`config.mk`:
```
export PLATFORM = asap7
export DESIGN_NAME = merge_pass_scheduler
export DESIGN_NICKNAME = d
export VERILOG_FILES = /design/src/rtl/merge_pass_scheduler.sv
export SDC_FILE = /design/constraint.sdc
export NUM_CORES = 2
export LEC_CHECK = 0
export ABC_CLOCK_PERIOD_IN_PS = 690
export BUFFER_PORTS_ARGS = -buffer_cell BUFx2_ASAP7_75t_R
export CORE_MARGIN = 1.5
export CORE_UTILIZATION = 30
export CORNER = TC
export CTS_CLUSTER_DIAMETER = 25
export DETAILED_ROUTE_END_ITERATION = 10
export PLACE_DENSITY_LB_ADDON = 0.15
export SLEW_MARGIN = 20
export SYNTH_ARGS = -nofsm -noshare
export SYNTH_HDL_FRONTEND = slang
export SYNTH_SLANG_ARGS = --single-unit
```
`constraint.sdc`:
```
# times in ps, capacitances in fF
create_clock -name aclk -period 690 [get_ports aclk]
set_clock_uncertainty 20 [all_clocks]
set_input_delay 34.5 -clock aclk [delete_from_list [all_inputs] [get_ports aclk]]
set_output_delay 34.5 -clock aclk [all_outputs]
set_load 2 [all_outputs]
```
`src/rtl/merge_pass_scheduler.sv`:
```
// merge_pass_scheduler
// Multi-pass sequencer for the F-way merger tree. One job sorts N records
// that start out as sorted runs of length R0. For each group of F runs it
// issues one read descriptor per channel and one write descriptor, then
// waits for the write path to retire the group. Passes alternate between
// buffer A (src_base) and buffer B (dst_base) until one run of N remains.
//
// Ports:
//   aclk, areset_n                 clock, asynchronous active-low reset
//   start                          job start pulse (accepted only when idle)
//   num_records, init_run_len      N and R0, latched on start (R0 of 0 acts as 1)
//   src_base, dst_base             byte bases of buffer A and buffer B
//   busy, done                     job in progress / one-cycle completion pulse
//   pass_count, result_in_dst      passes completed / final run lives in B
//   rd_cmd_*                       per-channel run descriptors (valid/ready)
//   wr_cmd_*                       group output descriptor (valid/ready)
//   wr_done                        write path retired the group's last beat
//   perf_busy_cycles, perf_issue_stall  performance counters
//
// Build option: define MERGE_SCHED_PERF_EN to enable the performance
// counters; when it is undefined both counter ports read as zero.
module merge_pass_scheduler #(
    parameter int NUM_READ_CHANNELS  = 16,
    parameter int C_SORTER_BIT_WIDTH = 32,
    parameter int C_ADDR_WIDTH       = 64,
    parameter int C_LEN_WIDTH        = 32
) (
    input  logic                                      aclk,
    input  logic                                      areset_n,
    input  logic                                      start,
    input  logic [C_LEN_WIDTH-1:0]                    num_records,
    input  logic [C_LEN_WIDTH-1:0]                    init_run_len,
    input  logic [C_ADDR_WIDTH-1:0]                   src_base,
    input  logic [C_ADDR_WIDTH-1:0]                   dst_base,
    output logic                                      busy,
    output logic                                      done,
    output logic [7:0]                                pass_count,
    output logic                                      result_in_dst,
    output logic [NUM_READ_CHANNELS-1:0]              rd_cmd_valid,
    input  logic [NUM_READ_CHANNELS-1:0]              rd_cmd_ready,
    output logic [NUM_READ_CHANNELS*C_ADDR_WIDTH-1:0] rd_cmd_addr,
    output logic [NUM_READ_CHANNELS*C_LEN_WIDTH-1:0]  rd_cmd_len,
    output logic                                      wr_cmd_valid,
    input  logic                                      wr_cmd_ready,
    output logic [C_ADDR_WIDTH-1:0]                   wr_cmd_addr,
    output logic [C_LEN_WIDTH-1:0]                    wr_cmd_len,
    input  logic                                      wr_done,
    output logic [31:0]                               perf_busy_cycles,
    output logic [31:0]                               perf_issue_stall
);

    localparam int F    = NUM_READ_CHANNELS;
    localparam int LOGF = $clog2(F);
    localparam int RBS  = $clog2(C_SORTER_BIT_WIDTH / 8);
    localparam int RW   = C_LEN_WIDTH + LOGF;      // run length register
    localparam int GW   = C_LEN_WIDTH + LOGF + 1;  // group base / offsets

    typedef enum logic [2:0] {
        S_IDLE, S_CALC, S_ARM, S_ISSUE, S_WAIT, S_NEXT, S_DONE
    } state_t;

    state_t r_state;
    state_t w_state_nxt;

    logic [C_LEN_WIDTH-1:0]  r_n;
    logic [RW-1:0]           r_run;
    logic [GW-1:0]           r_grp;
    logic [GW-1:0]           r_off;
    logic [LOGF-1:0]         r_k;
    logic [C_ADDR_WIDTH-1:0] r_src;
    logic [C_ADDR_WIDTH-1:0] r_dst;
    logic                    r_busy;
    logic                    r_done;
    logic [7:0]              r_pass;
    logic                    r_res_dst;
    logic [F-1:0]            r_rd_valid;
    logic [C_ADDR_WIDTH-1:0] r_rd_addr [F];
    logic [C_LEN_WIDTH-1:0]  r_rd_len  [F];
    logic                    r_wr_valid;
    logic [C_ADDR_WIDTH-1:0] r_wr_addr;
    logic [C_LEN_WIDTH-1:0]  r_wr_len;

    logic [C_LEN_WIDTH-1:0]  w_r0_eff;
    logic                    w_trivial;
    logic [GW-1:0]           w_n_ext;
    logic [GW-1:0]           w_run_ext;
    logic [GW-1:0]           w_fr;
    logic [GW-1:0]           w_rem;
    logic [C_LEN_WIDTH-1:0]  w_len_k;
    logic [C_ADDR_WIDTH-1:0] w_addr_k;
    logic [GW-1:0]           w_wr_rem;
    logic [GW-1:0]           w_grp_nxt;
    logic                    w_pass_end;
    logic [RW+LOGF-1:0]      w_run_mul;
    logic [RW-1:0]           w_run_sat;
    logic                    w_last_pass;
    logic [F-1:0]            w_rd_pend;
    logic                    w_wr_pend;
    logic                    w_all_acc;

    assign w_r0_eff  = (init_run_len == {C_LEN_WIDTH{1'b0}})
                       ? {{(C_LEN_WIDTH-1){1'b0}}, 1'b1} : init_run_len;
    assign w_trivial = (num_records == {C_LEN_WIDTH{1'b0}}) || (w_r0_eff >= num_records);

    assign w_n_ext   = {{(GW-C_LEN_WIDTH){1'b0}}, r_n};
    assign w_run_ext = {1'b0, r_run};
    // F*R by shift; R < N whenever this is used, so it fits in GW bits.
    assign w_fr      = w_run_ext << LOGF;

    // Channel k descriptor from the running offset G + k*R.
    assign w_rem     = w_n_ext - r_off;
    assign w_len_k   = (r_off >= w_n_ext) ? {C_LEN_WIDTH{1'b0}}
                       : C_LEN_WIDTH'((w_run_ext < w_rem) ? w_run_ext : w_rem);
    assign w_addr_k  = r_src + (C_ADDR_WIDTH'(r_off) << RBS);

    assign w_wr_rem  = w_n_ext - r_grp;
    assign w_grp_nxt = r_grp + w_fr;
    assign w_pass_end = (w_grp_nxt >= w_n_ext);

    // Next-pass run length, saturating instead of wrapping.
    assign w_run_mul   = {r_run, {LOGF{1'b0}}};
    assign w_run_sat   = (|w_run_mul[RW+LOGF-1:RW]) ? {RW{1'b1}} : w_run_mul[RW-1:0];
    assign w_last_pass = (w_run_sat >= {{LOGF{1'b0}}, r_n});

    assign w_rd_pend = r_rd_valid & ~rd_cmd_ready;
    assign w_wr_pend = r_wr_valid & ~wr_cmd_ready;
    assign w_all_acc = (w_rd_pend == {F{1'b0}}) && !w_wr_pend;

    // State register.
    always_ff @(posedge aclk or negedge areset_n) begin
        if (!areset_n) begin
            r_state <= S_IDLE;
        end else begin
            r_state <= w_state_nxt;
        end
    end

    // Next-state decode.
    always_comb begin
        w_state_nxt = r_state;
        case (r_state)
            S_IDLE: begin
                if (start) begin
                    w_state_nxt = w_trivial ? S_DONE : S_CALC;
                end else begin
                    w_state_nxt = S_IDLE;
                end
            end
            S_CALC: begin
                if (r_k == {LOGF{1'b1}}) begin
                    w_state_nxt = S_ARM;
                end else begin
                    w_state_nxt = S_CALC;
                end
            end
            S_ARM:   w_state_nxt = S_ISSUE;
            S_ISSUE: begin
                if (w_all_acc) begin
                    w_state_nxt = S_WAIT;
                end else begin
                    w_state_nxt = S_ISSUE;
                end
            end
            S_WAIT: begin
                if (wr_done) begin
                    w_state_nxt = S_NEXT;
                end else begin
                    w_state_nxt = S_WAIT;
                end
            end
            S_NEXT: begin
                if (w_pass_end && w_last_pass) begin
                    w_state_nxt = S_DONE;
                end else begin
                    w_state_nxt = S_CALC;
                end
            end
            S_DONE:  w_state_nxt = S_IDLE;
            default: w_state_nxt = S_IDLE;
        endcase
    end

    // Job registers, descriptor generation and handshakes.
    always_ff @(posedge aclk or negedge areset_n) begin
        if (!areset_n) begin
            r_n        <= '0;
            r_run      <= '0;
            r_grp      <= '0;
            r_off      <= '0;
            r_k        <= '0;
            r_src      <= '0;
            r_dst      <= '0;
            r_busy     <= 1'b0;
            r_done     <= 1'b0;
            r_pass     <= 8'd0;
            r_res_dst  <= 1'b0;
            r_rd_valid <= '0;
            r_wr_valid <= 1'b0;
            r_wr_addr  <= '0;
            r_wr_len   <= '0;
            for (int i = 0; i < F; i++) begin
                r_rd_addr[i] <= '0;
                r_rd_len[i]  <= '0;
            end
        end else begin
            r_done <= 1'b0;
            case (r_state)
                S_IDLE: begin
                    if (start) begin
                        r_n       <= num_records;
                        r_run     <= {{LOGF{1'b0}}, w_r0_eff};
                        r_grp     <= '0;
                        r_off     <= '0;
                        r_k       <= '0;
                        r_src     <= src_base;
                        r_dst     <= dst_base;
                        r_pass    <= 8'd0;
                        r_res_dst <= 1'b0;
                        r_busy    <= 1'b1;
                    end
                end
                S_CALC: begin
                    r_rd_addr[r_k] <= w_addr_k;
                    r_rd_len[r_k]  <= w_len_k;
                    r_off          <= r_off + w_run_ext;
                    r_k            <= r_k + {{(LOGF-1){1'b0}}, 1'b1};
                    r_wr_addr      <= r_dst + (C_ADDR_WIDTH'(r_grp) << RBS);
                    r_wr_len       <= C_LEN_WIDTH'((w_fr < w_wr_rem) ? w_fr : w_wr_rem);
                end
                S_ARM: begin
                    r_rd_valid <= {F{1'b1}};
                    r_wr_valid <= 1'b1;
                end
                S_ISSUE: begin
                    r_rd_valid <= w_rd_pend;
                    r_wr_valid <= w_wr_pend;
                end
                S_NEXT: begin
                    r_k <= '0;
                    if (w_pass_end) begin
                        r_pass <= r_pass + 8'd1;
                        r_src  <= r_dst;
                        r_dst  <= r_src;
                        r_run  <= w_run_sat;
                        r_grp  <= '0;
                        r_off  <= '0;
                    end else begin
                        r_grp  <= w_grp_nxt;
                        r_off  <= w_grp_nxt;
                    end
                end
                S_DONE: begin
                    r_done    <= 1'b1;
                    r_busy    <= 1'b0;
                    r_res_dst <= r_pass[0];
                end
                default: begin
                    r_done <= 1'b0;
                end
            endcase
        end
    end

    assign busy          = r_busy;
    assign done          = r_done;
    assign pass_count    = r_pass;
    assign result_in_dst = r_res_dst;
    assign rd_cmd_valid  = r_rd_valid;
    assign wr_cmd_valid  = r_wr_valid;
    assign wr_cmd_addr   = r_wr_addr;
    assign wr_cmd_len    = r_wr_len;

    for (genvar g = 0; g < F; g++) begin : g_pack
        assign rd_cmd_addr[g*C_ADDR_WIDTH +: C_ADDR_WIDTH] = r_rd_addr[g];
        assign rd_cmd_len[g*C_LEN_WIDTH +: C_LEN_WIDTH]    = r_rd_len[g];
    end

`ifdef MERGE_SCHED_PERF_EN
    logic [31:0] r_perf_busy;
    logic [31:0] r_perf_stall;

    // Saturating busy/stall counters, cleared when a job is accepted.
    always_ff @(posedge aclk or negedge areset_n) begin
        if (!areset_n) begin
            r_perf_busy  <= 32'd0;
            r_perf_stall <= 32'd0;
        end else if ((r_state == S_IDLE) && start) begin
            r_perf_busy  <= 32'd0;
            r_perf_stall <= 32'd0;
        end else begin
            if (r_busy && (r_perf_busy != 32'hFFFF_FFFF)) begin
                r_perf_busy <= r_perf_busy + 32'd1;
            end
            if ((r_state == S_ISSUE) && !w_all_acc && (r_perf_stall != 32'hFFFF_FFFF)) begin
                r_perf_stall <= r_perf_stall + 32'd1;
            end
        end
    end

    assign perf_busy_cycles = r_perf_busy;
    assign perf_issue_stall = r_perf_stall;
`else
    assign perf_busy_cycles = 32'd0;
    assign perf_issue_stall = 32'd0;
`endif

endmodule

```
==> results.toml <==
[grt]
grt_pass1_vias = 112000
overflow = 0
grt_max_degree = 119
track_usage_pct = 14.6
grt_pass1_wl_um = 94500

[pwr]
irDropWorstVdd_mv = 7.64
p_total_mw = 23.7
p_leak_nw = 1690
cellPowerDensity_nw_per_um2 = 11700

[placed_design]
gp_congestion = 0.623
placed_cell_area_um2 = 1840
hpwl_um = 55100
portBuffers = 1872

[worst_hold_path]
hold_path_class = "in -> reg"

[clocking]
clkLatencyLatePin_ps = 141
clock-sinks = 1932
clk_pin_slew_ps = 18
cts-htree-levels = 3
numCtsBuffers = 120
cts_root_buf = "BUFx16f"
clockBufferDepth = 4
cts_tree = "built"

[finish]
nets = 17000
diodes = 0
area_delta_synth_final_pct = 29.1
final_area_um2 = 2030
drive_gt1_share_pct = 46.5
final_common_cell = "BUFx2"
n_fill_cell = 26300
final_core_util_pct = 38.9
final_cell_mix = "BUFx2 (3320), DFFASRHQNx1 (1932), TIEHIx1 (1932)"
seqCellArea_um2 = 732
multi_input_area_um2 = 688

[setup_path]
path_buf_inv = 6
criticalPathCategory = "reg -> reg"
path_max_fanout = 6
critPathTopFamily = "compound AO/OA/AOI/OAI gates"
max_stage_delay_ps = 69
crit_required_ps = 800
arrival_ps = 861
cp_slowest_cell = "DFFASRHQNx1"
path_cells = "BUFx3 > NOR2x2 > FAx1 > MAJx2 > OA211x2 > OA211x2 > OR3x1 > OA211x2 > OR5x1 > AO21x1 > OR4x1 > AO31x2 > OA211x2 > BUFx12f > BUFx12f > BUFx12f > OA211x2 > OA21x2 > BUFx12f > BUFx12f > AO21x1"
end_kind = "flop"
startpoint_type = "flop"

[timing]
setup_viol = 884
fin_hold_ws_ps = 32.0
maxSlewViolCount = 0
relSlewSlack_pct = 9.62
hold_violations = 0
tns_ps = -25778
fin_ws_ps = -60.3
post-route-period-util_pct = 109
rsz0062_at_grt = "true"
tightest_slew_ps = 289
fin_crit_ps = 750
fmaxAchievable_mhz = 1330

[logic_synthesis]
synth_area_per_cell_um2 = 0.139
synth-seq-cells = 1932
synth.distinct_cells = 49
synth_cells = 11300
synth_sequential_area_ratio_pct = 46.6
yosys_warnings = 1
netlist_area_um2 = 1570

[drt]
vias = 140000
drt_pre_antenna_iters = 7
drc = 0
first_iter_violations = 3562
antenna_left = 0
avgRoutedWirePerCell_um = 4.11
routed_wl_um = 72800
vias_per_cell = 7.93

[floorplan]
dieHeight_um = 75.4
initial_utilization_pct = 30.1
rows = 267
ioPinCount = 1937
die-area_um2 = 5680
die_w_um = 75.4
placeableCoreArea_um2 = 5210

[run_status]
violations = "negative setup slack"
status = "complete, but fails checks"

[job]
drv_cap = 0
[tightest hold or removal path, delay by kind of cell]
kind                   cells  cell delay, ps
buffers and inverters      7             128
AO/OA/AOI/OAI              2              31
AND/OR/NAND/NOR            1              10
[synth_stat cells, drive strengths merged]
cell type	n	area share (%)
AO33	1	0.0093
OA33	1	0.0093
AOI211	20	0.22
AO211	23	0.34
OAI21	130	0.97
AO21	1666	9.4
AND5	15	0.11
OA31	36	0.50
NAND3	12	0.12
XNOR2	302	3.1
AO221	36	0.33
MAJ	176	1.5
BUF	886	4.3
NAND2	553	3.1
AND2	1056	5.9
OA21	975	6.3
OA221	2	0.030
DFFASRHQN	1932	47
TIELO	1	0.0028
OR3	119	0.66
NOR3	18	0.18
AO32	73	0.54
AO31	3	0.045
OR5	21	0.16
OR4	77	0.50
AO222	4	0.045
AND4	55	0.36
OA22	36	0.33
OR2	228	1.3
TIEHI	1	0.0028
NOR2	78	0.43
OA211	278	2.1
INV	1897	5.3
AOI22	43	0.40
FA	7	0.091
XOR2	186	1.9
AOI21	174	1.3
AOI221	14	0.18
AND3	113	0.63
OAI22	32	0.30
OA222	13	0.14
AO22	46	0.38
[state kept, by name, indices dropped and copies added (netlist names), 3 cells and up]
signal	count
pass_count	8
wr_cmd_len	32
wr_cmd_addr	64
r_dst	64
rd_cmd_len	512
r_off	37
r_k	4
rd_cmd_valid	16
rd_cmd_addr	1024
r_run	36
r_n	32
r_grp	32
r_state	3
r_src	64
[routing by layer]
| metal | GRT usage, % | wire length [µm] | vias up | part of all wire [%] |
|---|---|---|---|---|
| M7 | 0 | 14 | - | 0.019 |
| M6 | 0 | 11 | 8 | 0.015 |
| M5 | 3.00 | 2630 | 16 | 3.6 |
| M4 | 5.93 | 9090 | 1631 | 12 |
| M3 | 29.1 | 34100 | 11100 | 47 |
| M2 | 33.5 | 26900 | 82100 | 37 |
| M1 | - | - | 45500 | - |
[where the power goes]
group          switching [mW]  internal (mW)  total (mW)
Clock                    1.36           1.97        3.33
Sequential              0.686           4.47        5.15
Combinational            8.52           6.70        15.2
Total                    10.6           13.1        23.7
[cell families (layout without fill, tap and decap cells)]
group,Yosys count,in the layout,share of synthesized area (%)
XOR/XNOR,488,489,4.99
other,2,1996,0.00557
adder cells (fa/ha/maj),183,183,1.56
AND/OR/NAND/NOR,2345,2345,13.4
AO/OA/AOI/OAI,3606,3606,23.8
flip-flops,1932,1932,46.6
buffers and inverters,2783,6351,9.58
[what timing repair did]
item,in CTS,in global routing
setup buffers,37,13
hold buffers,1434,0
endpoints found under the setup margin,950,1034
gates cloned,6,9
pin swaps,47,120
endpoints found under the hold margin,1498,0
[worst paths after layout]
path                                start                to  slack [ps]  depth (start not counted)
max                              r_off[0]   rd_cmd_len[173]         -60                         21
min                          dst_base[50]         r_dst[50]          32                         10
max reg2reg                      r_off[0]   rd_cmd_len[173]         -60                         21
min reg2reg                wr_cmd_len[13]    wr_cmd_len[13]          37                          1
max in group asynchronous        areset_n   rd_cmd_len[295]         348                          9
min in group asynchronous        areset_n  rd_cmd_addr[171]          44                          8
[cell type report]
class                   count  area share [%]
flip-flops and latches   1932            36.1
multi-input cells        6623            33.9
repair buffers           4238            17.1
tie cells                1996            4.31
clock inverters            42           0.346
well taps                 803            1.15
clock buffers             174            2.95
inverters                1897            4.10
[metrics by stage]
step	worst slack, ps	instances
floorplan	3.09	13300
global placement	-56.0	16000
detailed placement	-52.8	16000
CTS	-55.4	17700
global route	-70.7	17700
finish	-60.3	17700
Note: power is estimated with default switching activity, not from simulation.
